--- src/rtl/div_pkg.sv ---
// Shared types and helpers for the sequential restoring divider.
// Holds the FSM state encoding, default width and counter sizing.
package div_pkg;

    typedef enum logic [1:0] {
        IDLE,
        CALC,
        DONE
    } state_t;

    localparam int DIV_DEFAULT_WIDTH = 4;

    function automatic int clog2(input int value);
        int bits;
        int rest;
        bits = 0;
        rest = value - 1;
        while (rest > 0) begin
            bits++;
            rest = rest >> 1;
        end
        return bits;
    endfunction

endpackage

--- src/rtl/div_seq_if.sv ---
// Request/response bundle of the divider.
// master drives operands and start, slave returns status and results.
interface div_seq_if
    import div_pkg::*;
#(
    parameter int WIDTH = DIV_DEFAULT_WIDTH
);

    logic             start;
    logic [WIDTH-1:0] dividend;
    logic [WIDTH-1:0] divisor;
    logic             busy;
    logic             done;
    logic [WIDTH-1:0] quotient;
    logic [WIDTH-1:0] remainder;
    logic             div_by_zero;

    modport master (
        output start,
        output dividend,
        output divisor,
        input  busy,
        input  done,
        input  quotient,
        input  remainder,
        input  div_by_zero
    );

    modport slave (
        input  start,
        input  dividend,
        input  divisor,
        output busy,
        output done,
        output quotient,
        output remainder,
        output div_by_zero
    );

endinterface

--- src/rtl/div_step.sv ---
// One combinational restoring-division step.
// Shifts in the next dividend bit and trial-subtracts the divisor.
module div_step
    import div_pkg::*;
#(
    parameter int WIDTH = DIV_DEFAULT_WIDTH
) (
    input  logic [WIDTH-1:0] rem_in,
    input  logic             dvd_bit,
    input  logic [WIDTH-1:0] divisor,
    output logic [WIDTH-1:0] rem_out,
    output logic             q_bit
);

    logic [WIDTH:0] shifted;
    logic [WIDTH:0] diff;

    // One extra bit keeps the trial difference's sign visible.
    assign shifted = {rem_in, dvd_bit};
    assign diff    = shifted - {1'b0, divisor};
    assign q_bit   = ~diff[WIDTH];

    // Restore by keeping the shifted value when the subtraction underflows.
    assign rem_out = q_bit ? diff[WIDTH-1:0] : shifted[WIDTH-1:0];

endmodule

--- src/rtl/div_seq.sv ---
// Multi-cycle restoring divider, one quotient bit per clock.
// Optional two's-complement operands when DIV_SIGNED_EN is defined.
module div_seq
    import div_pkg::*;
#(
    parameter int WIDTH = DIV_DEFAULT_WIDTH
) (
    input  logic      clk,
    input  logic      rst_n,
    div_seq_if.slave  bus
);

    localparam int CW = clog2(WIDTH + 1);
    localparam logic [CW-1:0] LAST = CW'(WIDTH - 1);

    state_t           state;
    logic [CW-1:0]    cnt;
    logic [WIDTH-1:0] rem_acc;
    logic [WIDTH-1:0] dvd_acc;
    logic [WIDTH-1:0] dsr;

    logic             busy_q;
    logic             done_q;
    logic [WIDTH-1:0] quot_q;
    logic [WIDTH-1:0] rem_q;
    logic             dbz_q;

    logic [WIDTH-1:0] a_mag;
    logic [WIDTH-1:0] b_mag;
    logic [WIDTH-1:0] rem_next;
    logic             q_bit;
    logic [WIDTH-1:0] q_raw;
    logic [WIDTH-1:0] q_fin;
    logic [WIDTH-1:0] r_fin;
    logic             zero_div;

    assign zero_div = (bus.divisor == '0);

`ifdef DIV_SIGNED_EN
    logic a_neg;
    logic b_neg;
    logic q_neg;
    logic r_neg;

    assign a_neg = bus.dividend[WIDTH-1];
    assign b_neg = bus.divisor[WIDTH-1];

    // Most-negative magnitude wraps to itself, which is its correct unsigned value.
    assign a_mag = a_neg ? -bus.dividend : bus.dividend;
    assign b_mag = b_neg ? -bus.divisor  : bus.divisor;
`else
    assign a_mag = bus.dividend;
    assign b_mag = bus.divisor;
`endif

    div_step #(
        .WIDTH (WIDTH)
    ) u_step (
        .rem_in  (rem_acc),
        .dvd_bit (dvd_acc[WIDTH-1]),
        .divisor (dsr),
        .rem_out (rem_next),
        .q_bit   (q_bit)
    );

    // The final quotient bit joins the shifted-out accumulator bits.
    assign q_raw = {dvd_acc[WIDTH-2:0], q_bit};

`ifdef DIV_SIGNED_EN
    assign q_fin = q_neg ? -q_raw    : q_raw;
    assign r_fin = r_neg ? -rem_next : rem_next;
`else
    assign q_fin = q_raw;
    assign r_fin = rem_next;
`endif

`ifdef DIV_SIGNED_EN
    // Sign fix-up flags are latched with the operands.
    always_ff @(posedge clk or negedge rst_n) begin
        if (!rst_n) begin
            q_neg <= 1'b0;
            r_neg <= 1'b0;
        end else if (state != CALC && bus.start) begin
            q_neg <= a_neg ^ b_neg;
            r_neg <= a_neg;
        end
    end
`endif

    // Control FSM, datapath registers and registered outputs.
    always_ff @(posedge clk or negedge rst_n) begin
        if (!rst_n) begin
            state   <= IDLE;
            cnt     <= '0;
            rem_acc <= '0;
            dvd_acc <= '0;
            dsr     <= '0;
            busy_q  <= 1'b0;
            done_q  <= 1'b0;
            quot_q  <= '0;
            rem_q   <= '0;
            dbz_q   <= 1'b0;
        end else begin
            unique case (state)
                IDLE, DONE: begin
                    done_q <= 1'b0;
                    if (bus.start && !zero_div) begin
                        rem_acc <= '0;
                        dvd_acc <= a_mag;
                        dsr     <= b_mag;
                        cnt     <= '0;
                        busy_q  <= 1'b1;
                        state   <= CALC;
                    end else if (bus.start) begin
                        quot_q  <= '1;
                        rem_q   <= bus.dividend;
                        dbz_q   <= 1'b1;
                        done_q  <= 1'b1;
                        state   <= DONE;
                    end else begin
                        state   <= IDLE;
                    end
                end
                CALC: begin
                    rem_acc <= rem_next;
                    dvd_acc <= q_raw;
                    cnt     <= cnt + CW'(1);
                    if (cnt == LAST) begin
                        quot_q <= q_fin;
                        rem_q  <= r_fin;
                        dbz_q  <= 1'b0;
                        busy_q <= 1'b0;
                        done_q <= 1'b1;
                        state  <= DONE;
                    end
                end
                default: begin
                    busy_q <= 1'b0;
                    done_q <= 1'b0;
                    state  <= IDLE;
                end
            endcase
        end
    end

    assign bus.busy        = busy_q;
    assign bus.done        = done_q;
    assign bus.quotient    = quot_q;
    assign bus.remainder   = rem_q;
    assign bus.div_by_zero = dbz_q;

endmodule

--- src/flat_wrapper.sv ---
// flat-port wrapper written by rule: the top's interface ports become plain ports
module div_seq_flat import div_pkg::*;
#(
    parameter int WIDTH = DIV_DEFAULT_WIDTH
)
  (clk, rst_n, bus_start, bus_dividend, bus_divisor, bus_busy, bus_done, bus_quotient, bus_remainder, bus_div_by_zero);
  div_seq_if #(.WIDTH(WIDTH)) bus_i ();
  input  logic clk;
  input  logic rst_n;
  input wire logic [$bits(bus_i.start)-1:0] bus_start;
  input wire logic [$bits(bus_i.dividend)-1:0] bus_dividend;
  input wire logic [$bits(bus_i.divisor)-1:0] bus_divisor;
  output wire logic [$bits(bus_i.busy)-1:0] bus_busy;
  output wire logic [$bits(bus_i.done)-1:0] bus_done;
  output wire logic [$bits(bus_i.quotient)-1:0] bus_quotient;
  output wire logic [$bits(bus_i.remainder)-1:0] bus_remainder;
  output wire logic [$bits(bus_i.div_by_zero)-1:0] bus_div_by_zero;
  assign bus_i.start = bus_start;
  assign bus_i.dividend = bus_dividend;
  assign bus_i.divisor = bus_divisor;
  assign bus_busy = bus_i.busy;
  assign bus_done = bus_i.done;
  assign bus_quotient = bus_i.quotient;
  assign bus_remainder = bus_i.remainder;
  assign bus_div_by_zero = bus_i.div_by_zero;
  div_seq #(.WIDTH(WIDTH)) u_core (.clk(clk), .rst_n(rst_n), .bus(bus_i));
endmodule
--- config.mk ---
export PLATFORM = ihp-sg13g2
export DESIGN_NAME = div_seq_flat
export DESIGN_NICKNAME = d
export VERILOG_FILES = /design/src/rtl/div_pkg.sv /design/src/rtl/div_seq_if.sv /design/src/rtl/div_step.sv /design/src/rtl/div_seq.sv /design/src/flat_wrapper.sv
export SDC_FILE = /design/constraint.sdc
export NUM_CORES = 1
export LEC_CHECK = 0
export BUFFER_PORTS_ARGS = -buffer_cell sg13g2_buf_1
export CAP_MARGIN = 20
export CORE_ASPECT_RATIO = 1.2
export CORE_MARGIN = 20
export CORE_UTILIZATION = 45
export DETAILED_ROUTE_END_ITERATION = 8
export HOLD_SLACK_MARGIN = 0.06
export PLACE_DENSITY = 0.73
export SYNTH_ARGS = -nofsm -noshare
export SYNTH_HDL_FRONTEND = slang
export SYNTH_SLANG_ARGS = --single-unit
--- constraint.sdc ---
create_clock -name clk -period 1.15 [get_ports clk]
set_input_delay 0.115 -clock clk [delete_from_list [all_inputs] [get_ports clk]]
set_output_delay 0.115 -clock clk [all_outputs]
set_load 0.03 [all_outputs]
==> run metrics, run 1 <==
Max-Cap Viols 0; fin area 2980 um2; fillers 288; endpoints failing hold 0; placed insts 186; # IOs 22; WP data arrival 1.26 ns; dpl hpwl 3.79 mm; relative slew slack 0.918; initial antenna violation count 0; later-pin clock latency in the skew report 0.20 ns; final setup vio count 8; Buffers on Ports 21; Pwr Total 4.32 mW; hold path start bus_divisor[1]; vias in the first global route 1,214; RSZ-0062 raised after global routing yes; Pins Over Slew Limit 0; Synth Register Bits 27; Mapped Nets 156; fin crit period 1.20 ns; Worst setup EP type register; CTS tree built; cts bufs inserted 5; most frequent cells in the layout buf_1 (51), dfrbpq_1 (22), o21ai_1 (15); WS Path Type register to register; remaining antenna violation count 0; largest net degree at the start of global routing 9; Via density 6.10; clk root buf buf_4; Worst R2R Start u_core.rem_acc[0]$_DFFE_PN0P_; cells after synthesis 145; Worst Clk Skew 0.00678 ns; leakage power 147 nW; Final Wtd Congestion 0.496; Mean Syn Cell Area 17.2 um2; antenna cells 0; core area 5120 um2; actual slew at the worst max-slew pin 0.205 ns; die width 108 um; global route overflow 0; status finished with violations; Initial Util 0.488; Worst setup SP type register; ratio of final minimum period to clock period 1.04; Yosys cell types 26; total track usage 0.0548; most common cell after layout, fill and taps aside buf_1; Final Worst Setup Slack -0.0472 ns; CTS H-tree depth 2; CP peak stage delay 0.24 ns; slowest cell on the critical path dfrbpq_2; Max Freq 0.835 GHz; die height 122 um; drt first pass iters 4; WL/cell 24.5 um; nets@finish 212; worst IR drop on VDD 0.00705 V; failing checks negative setup slack; Fin Setup TNS -0.199 ns; Sink Count 27; fin util 0.582; Well-Tap Cells 0; WP data required 1.21 ns; Setup WS pre-CTS -0.0342 ns; first-pass GRT wire length 7.91 mm; clock tree buffer depth 2; WL final 4.90 mm; CP Launch Point u_core.rem_acc[0]$_DFFE_PN0P_; power per cell area 1450 nW/um2; die area 13,100 um2; cells along the critical path inv_8, a221oi_1, a21oi_2, xnor2_1, mux2_1, o21ai_1; CTS clk-pin slew, worst paths 0.05 ns; max-fanout violation count 0; non-filler cells, final 200; Critical Path Fanout Max 4; Seq/Total Area, Yosys 0.529; synthesized cell area 2500 um2; post-place instance area 2810 um2; DR DRC count 0; initial drt markers 85; yosys warns 1; area delta synth->final 19.1%; # rows 20; Vias 1,220; hold crit path type primary input to register; tightest hold margin 0.117 ns; share of layout cells above drive strength 1 0.115
[critical path, delay by kind of cell, from the launching register on]
kind	cells	cell delay (ns)
AOI/OAI and AO/OA	3	0.38
buffers and inverters	1	0.04
xor gates and xnor gates	1	0.19
muxes	1	0.22
DFF	1	0.24
[Yosys cell counts]
cell      instances  area [um2]
and3_1            1        12.7
inv_1             8        43.5
nor2_2            2        21.8
o21ai_1          15         136
nor2_1           13        94.3
mux2_2            2        39.9
nand3_1           6        54.4
nand3b_1          1        12.7
inv_8             1        18.1
and2_1            2        18.1
mux2_1            5        90.7
nand2_1           6        43.5
nor4_1            2        21.8
a21oi_1          13         118
nor2b_1           6        54.4
xnor2_1           6        87.1
a21o_1            5        63.5
buf_1             2        14.5
buf_2             2        18.1
nor2b_2           1        12.7
dfrbpq_1         27        1320
nand2b_1          9        81.6
a22oi_1           3        32.5
a221oi_1          3        43.5
nor3_1            3        27.2
a21oi_2           1        14.5
[metal layers]
layer | wire length, um | GRT usage | up-vias
Metal1 | - | - | 636
Metal2 | 2820 | 0.159 | 539
Metal3 | 1800 | 0.0732 | 45
Metal4 | 281 | 0.00232 | 0
Metal5 | 0 | 0 | -
[cell families after synthesis]
| family | synth area share |
|---|---|
| AO/OA/AOI/OAI | 0.163 |
| XOR/XNOR | 0.0349 |
| buffers and inverters | 0.0378 |
| flip-flops | 0.529 |
| multiplexers | 0.0523 |
| AND/OR/NAND/NOR | 0.182 |
[report_power, final]
part           switching [mW]  internal, mW
Sequential              0.205          1.87
Clock                   0.193         0.163
Combinational            1.06         0.824
[state kept, by name (all words and copies together), names as in the netlist]
name / flops
u_core.cnt: 3
u_core.state: 2
u_core.bus.div_by_zero: 1
u_core.bus.quotient: 4
u_core.bus.busy: 1
u_core.bus.remainder: 4
u_core.dvd_acc: 4
u_core.dsr: 4
u_core.rem_acc: 4
[final timing paths]
| kind | to | slack, ns | depth (start not counted) |
|---|---|---|---|
| setup / recovery | u_core.bus.remainder[0]$_DFFE_PN0P_ | -0.05 | 6 |
| hold / removal | u_core.dsr[1]$_DFFE_PN0P_ | 0.12 | 2 |
| setup reg to reg | u_core.bus.remainder[0]$_DFFE_PN0P_ | -0.05 | 6 |
| hold reg to reg | u_core.bus.remainder[2]$_DFFE_PN0P_ | 0.30 | 2 |
| max in group asynchronous | u_core.bus.remainder[1]$_DFFE_PN0P_ | 0.62 | 3 |
| min in group asynchronous | u_core.dvd_acc[1]$_DFFE_PN0P_ | 0.23 | 1 |
[timing repair]
item / CTS / global route
gates cloned: 0 / 0
setup buffers: 4 / 5
endpoints found under the setup margin: 8 / 11
gates resized for setup: 7 / 2
pin swaps: 5 / 8
hold buffers: 0 / 0
[layout make-up]
class / instances / area, um2 / share of cell area
inverters: 9 / 63.5 / 0.0213
multi-input cells: 105 / 1100 / 0.370
clock buffers: 5 / 72.6 / 0.0244
clock inverters: 1 / 5.44 / 0.00183
repair buffers: 53 / 403 / 0.135
flip-flops and latches: 27 / 1330 / 0.448
No activity file was read; power rests on OpenSTA's default activity.
==> run 2, diff against run 1 <==
--- a/config.mk
+++ b/config.mk
@@ -7,12 +7,14 @@
 export LEC_CHECK = 0
 export BUFFER_PORTS_ARGS = -buffer_cell sg13g2_buf_1
 export CAP_MARGIN = 20
+export CELL_PAD_IN_SITES_DETAIL_PLACEMENT = 0
+export CELL_PAD_IN_SITES_GLOBAL_PLACEMENT = 1
 export CORE_ASPECT_RATIO = 1.2
 export CORE_MARGIN = 20
-export CORE_UTILIZATION = 45
+export CORE_UTILIZATION = 41
 export DETAILED_ROUTE_END_ITERATION = 8
 export HOLD_SLACK_MARGIN = 0.06
-export PLACE_DENSITY = 0.73
+export PLACE_DENSITY = 0.81
 export SYNTH_ARGS = -nofsm -noshare
 export SYNTH_HDL_FRONTEND = slang
 export SYNTH_SLANG_ARGS = --single-unit
==> run 2 against run 1 <==
Compared with the run above:
- the flow still finishes with violations (negative setup slack)
- non-clock buffer count unchanged
- register-to-register slack got worse by 0.02 ns
- first-iteration DRC count up 4.7%
- combinational power increased by 4%
- utilization shrank 5.2 points
- critical path type unchanged
- critical endpoint is now u_core.bus.remainder[1]$_DFFE_PN0P_
- highest routed layer unchanged
==> run metrics, run 2 (same netlist as run 1, synthesis figures left out) <==
status finished with violations; failing checks negative setup slack; remaining antenna violation count 0; Max-Cap Viols 0; Metal2 Routed Length 2.75 mm; # rows 21; initial drt markers 89; Fin Setup TNS -0.147 ns; die width 111 um; Well-Tap Cells 0; endpoints failing hold 0; reg2reg end u_core.bus.remainder[1]$_DFFE_PN0P_; WP data arrival 1.28 ns; initial antenna violation count 0; R2R depth 6; cts bufs inserted 5; max-fanout violation count 0; share of layout cells above drive strength 1 0.150; CTS H-tree depth 2; Final Wtd Congestion 0.501; relative slew slack 0.880; CTS tree built; Worst setup SP type register; die area 14,000 um2; nets@finish 212; most frequent cells in the layout buf_1 (46), dfrbpq_1 (23), o21ai_1 (15); DR DRC count 0; Worst Clk Skew 0.00514 ns; Via density 6.05; CTS clk-pin slew, worst paths 0.05 ns; largest net degree at the start of global routing 9; actual slew at the worst max-slew pin 0.302 ns; WS Path Type register to register; clock tree buffer depth 2; WL final 4.81 mm; later-pin clock latency in the skew report 0.20 ns; Final Worst Setup Slack -0.0623 ns; final setup vio count 5; non-filler cells, final 200; WL/cell 24.0 um; RSZ-0062 raised after global routing yes; Max Freq 0.825 GHz; hold path start bus_divisor[2]; area delta synth->final 19.5%; core area 5640 um2; clk root buf buf_4; Metal4 routed WL 181 um; drt first pass iters 4; Worst setup EP type register; Vias 1,209; WP data required 1.22 ns; antenna cells 0; placed insts 185; Setup WS pre-CTS -0.0643 ns; hold crit path type primary input to register; power per cell area 1470 nW/um2; Pins Over Slew Limit 0; total track usage 0.0511; Worst R2R Start u_core.dsr[0]$_DFFE_PN0P_; dpl hpwl 3.79 mm; fin crit period 1.21 ns; global route overflow 0; # IOs 22; Sink Count 27; Critical Path Fanout Max 4; worst IR drop on VDD 0.00841 V; vias in the first global route 1,217; ratio of final minimum period to clock period 1.05; leakage power 180 nW; WHS Endpoint u_core.dsr[2]$_DFFE_PN0P_; length of routed Metal3 wiring 1.88 mm; Buffers on Ports 21; first-pass GRT wire length 7.65 mm; die height 126 um; r2r setup slk -0.06 ns; Initial Util 0.443; hold depth 2; most common cell after layout, fill and taps aside buf_1
-- run 2: cell count changes in the layout (fill, tap and decap cells not counted), moves of 3 or more --
cell     change
buf_2        +6
buf_1        -5
a21oi_1      -3
a21oi_2      +3
-- run 2: critical path, cell delays in order (launching register included) --
cell and delay [ns]:
dfrbpq_2 0.19, nor2b_2 0.08, a221oi_1 0.18, a21oi_2 0.11, xnor2_1 0.17, a221oi_1 0.22, a22oi_1 0.12
-- run 2: cell type report --
type / count / area (um2)
Fill cell: 329 / 2650
Clock buffer: 5 / 72.6
Sequential cell: 27 / 1330
Clock inverter: 1 / 5.44
Multi-Input combinational cell: 105 / 1120
Timing Repair Buffer: 53 / 397
Inverter: 9 / 61.7
-- run 2: report_power, final --
part	total, mW	internal, mW	switching (mW)
clock network	0.362	0.164	0.198
logic	1.96	0.883	1.08
registers	2.06	1.86	0.195
total	4.38	2.91	1.47
-- run 2: stage by stage --
step           hold WS, ns  total power [mW]   util  instance area (um2)
3_3_place_gp         0.284              3.76  0.495                 2790
2_1_floorplan        0.212              3.28      -                 2500
3_5_place_dp         0.290              3.81  0.495                 2790
5_1_grt             0.0963              4.65  0.530                 2990
6_report             0.113              4.38  0.530                 2990
4_1_cts              0.106              4.28  0.519                 2930
-- run 2: per-layer routing --
layer / GRT usage / up-vias / share of wire
Metal5: 0 / - / 0
Metal4: 0 / 0 / 0.038
Metal3: 0.0688 / 28 / 0.39
Metal2: 0.145 / 546 / 0.57
Metal1: - / 635 / -
-- run 2: worst max path at each step --
stage | startpoint | endpoint | slack, ns
CTS | u_core.dsr[0]$_DFFE_PN0P_ | u_core.bus.remainder[1]$_DFFE_PN0P_ | -0.05
global route | u_core.dsr[0]$_DFFE_PN0P_ | u_core.bus.remainder[1]$_DFFE_PN0P_ | -0.12
global placement | u_core.rem_acc[0]$_DFFE_PN0P_ | u_core.bus.remainder[3]$_DFFE_PN0P_ | -0.003
finish | u_core.dsr[0]$_DFFE_PN0P_ | u_core.bus.remainder[1]$_DFFE_PN0P_ | -0.06
floorplan | u_core.rem_acc[0]$_DFFE_PN0P_ | u_core.bus.remainder[0]$_DFFE_PN0P_ | 0.001
detailed placement | u_core.dsr[0]$_DFFE_PN0P_ | u_core.bus.remainder[1]$_DFFE_PN0P_ | -0.06
-- run 2: timing repair --
item,CTS,global route
hold buffers,0,0
setup endpoints to repair,8,10
gates resized for setup,5,9
pin swaps,6,8
setup buffers,6,3
gates cloned,0,0
==> run 3, diff against run 2 <==
--- a/config.mk
+++ b/config.mk
@@ -7,7 +7,7 @@
 export LEC_CHECK = 0
 export BUFFER_PORTS_ARGS = -buffer_cell sg13g2_buf_1
 export CAP_MARGIN = 20
-export CELL_PAD_IN_SITES_DETAIL_PLACEMENT = 0
+export CELL_PAD_IN_SITES_DETAIL_PLACEMENT = 1
 export CELL_PAD_IN_SITES_GLOBAL_PLACEMENT = 1
 export CORE_ASPECT_RATIO = 1.2
 export CORE_MARGIN = 20
==> run 3 against run 2 <==
Compared with the run above:
- the flow still finishes with violations (negative setup slack)
- highest routed layer unchanged
- power shrank 1.4%
- sequential share of layout area up 0.94 points
- via count about the same
- critical path depth is the same
- cell count down 2.0%
- count of clock-buffer cells in the layout stayed put
- routed wire length increased by 9.5%
- clock skew about the same
- die area stayed put
- maximum frequency down 4.4%
- hold slack got worse by 0.0042 ns
- critical endpoint is now u_core.bus.remainder[0]$_DFFE_PN0P_
- setup slack worse by 0.056 ns
==> run metrics, run 3 (same netlist as run 1, synthesis figures left out) <==
CTS tree built; remaining antenna violation count 0; Initial Util 0.443; WP data arrival 1.33 ns; die area 14,000 um2; largest net degree at the start of global routing 9; final setup vio count 10; Worst setup EP type register; status finished with violations; first-pass GRT wire length 8.45 mm; DR DRC count 0; die width 111 um; GR Util Metal3 0.0802; actual slew at the worst max-slew pin 0.298 ns; CTS clk-pin slew, worst paths 0.05 ns; ratio of final minimum period to clock period 1.10; Final Worst Setup Slack -0.118 ns; fillers 398; area delta synth->final 17.2%; clk root buf buf_4; GR Util Metal2 0.153; Vias 1,208; WP data required 1.21 ns; initial drt markers 75; Via density 6.16; leakage power 163 nW; nets@finish 208; antenna cells 0; grt Metal4 use 0; dpl hpwl 4.23 mm; failing checks negative setup slack; Well-Tap Cells 0; worst IR drop on VDD 0.0101 V; # rows 21; hold buffers post-CTS 0; Critical Path Fanout Max 4; reg2reg end u_core.bus.remainder[0]$_DFFE_PN0P_; cells along the critical path nor2b_2, a221oi_1, a21oi_2, xnor2_1, mux2_1, o21ai_1; Max-Cap Viols 0; r2r setup slk -0.12 ns; Final Wtd Congestion 0.501; hold depth 2; endpoints failing hold 0; RSZ-0062 raised after global routing yes; fin crit period 1.27 ns; most frequent cells in the layout buf_1 (45), dfrbpq_1 (22), o21ai_1 (15); Worst Clk Skew 0.00517 ns; Buffers on Ports 21; Sink Count 27; drt first pass iters 4; initial antenna violation count 0; hold path start bus_divisor[1]; clock tree buffer depth 2; WS Path Type register to register; Worst setup SP type register; vias in the first global route 1,294; # IOs 22; WL final 5.27 mm; share of layout cells above drive strength 1 0.122; R2R depth 6; CTS H-tree depth 2; Pwr Total 4.32 mW; slowest cell on the critical path xnor2_1; cts bufs inserted 5; WHS Endpoint u_core.dsr[1]$_DFFE_PN0P_; power per cell area 1470 nW/um2; global route overflow 0; Pins Over Slew Limit 0; WL/cell 26.9 um; die height 126 um; most common cell after layout, fill and taps aside buf_1; hold crit path type primary input to register; total track usage 0.0560; CP peak stage delay 0.22 ns; Worst R2R Start u_core.dsr[0]$_DFFE_PN0P_; relative slew slack 0.881; Top Usage Layer GRT Metal2; Max Freq 0.789 GHz; fin util 0.519; later-pin clock latency in the skew report 0.20 ns; max-fanout violation count 0; core area 5640 um2
==> run 3: cell count changes in the layout (fill, tap and decap cells not counted) <==
cell / before / now
buf_1: 46 / 45
a21oi_2: 4 / 2
nor2_2: 3 / 2
nor2_1: 12 / 13
nor4_1: 1 / 2
nor4_2: 1 / 0
dfrbpq_2: 4 / 5
a21oi_1: 10 / 12
buf_2: 7 / 4
dfrbpq_1: 23 / 22
==> run 3: final cells by class <==
type	instances	area (um2)	share of cell area
sequential	27	1330	0.455
timing repair buffer	49	363	0.124
inverter	9	61.7	0.0211
clock buffer	5	72.6	0.0248
multi-input combinational	105	1090	0.374
clock inverter	1	5.44	0.00186
==> run 3: what timing repair did <==
| item | 4_1_cts | 5_1_grt |
|---|---|---|
| pin swaps | 8 | 6 |
| endpoints found under the setup margin | 8 | 11 |
| gates cloned | 0 | 0 |
| setup buffers | 2 | 4 |
| resized for setup | 6 | 3 |
==> run 3: critical path: cells and delay by family (launching register included) <==
family	cells	cell delay [ns]
AO/OA/AOI/OAI	3	0.34
XOR/XNOR	1	0.22
flip-flops	1	0.20
multiplexers	1	0.22
AND/OR/NAND/NOR	1	0.15
==> run 3: metal layers <==
layer	vias up	wire length (um)	share of wire
Metal5	-	0	0
Metal2	558	3140	0.60
Metal1	632	-	-
Metal4	0	78	0.015
Metal3	18	2050	0.39
==> run 3: worst max-delay path by stage <==
stage	slack, ns	from	endpoint
floorplan	0.001	u_core.rem_acc[0]$_DFFE_PN0P_	u_core.bus.remainder[0]$_DFFE_PN0P_
global placement	-0.003	u_core.rem_acc[0]$_DFFE_PN0P_	u_core.bus.remainder[3]$_DFFE_PN0P_
detailed placement	-0.06	u_core.rem_acc[0]$_DFFE_PN0P_	u_core.bus.remainder[0]$_DFFE_PN0P_
CTS	-0.06	u_core.dsr[0]$_DFFE_PN0P_	u_core.bus.remainder[0]$_DFFE_PN0P_
global route	-0.19	u_core.dsr[0]$_DFFE_PN0P_	u_core.bus.remainder[0]$_DFFE_PN0P_
finish	-0.12	u_core.dsr[0]$_DFFE_PN0P_	u_core.bus.remainder[0]$_DFFE_PN0P_
==> run 3: per-stage QoR <==
stage	cell area (um2)	setup TNS, ns	setup WS [ns]	cells	hold slack (ns)
after floorplan	2500	0	0.00121	145	0.212
after global placement	2790	-0.00295	-0.00295	185	0.284
after detailed placement	2790	-0.255	-0.0554	185	0.292
after CTS	2900	-0.189	-0.0577	193	0.101
after global routing	2930	-1.37	-0.192	196	0.107
final	2930	-0.552	-0.118	196	0.109
==> run 3: power by group <==
part           total (mW)  internal [mW]  switching [mW]
logic                1.88          0.808            1.07
clock network       0.359          0.163           0.195
registers            2.08           1.87           0.213
total                4.32           2.84            1.48
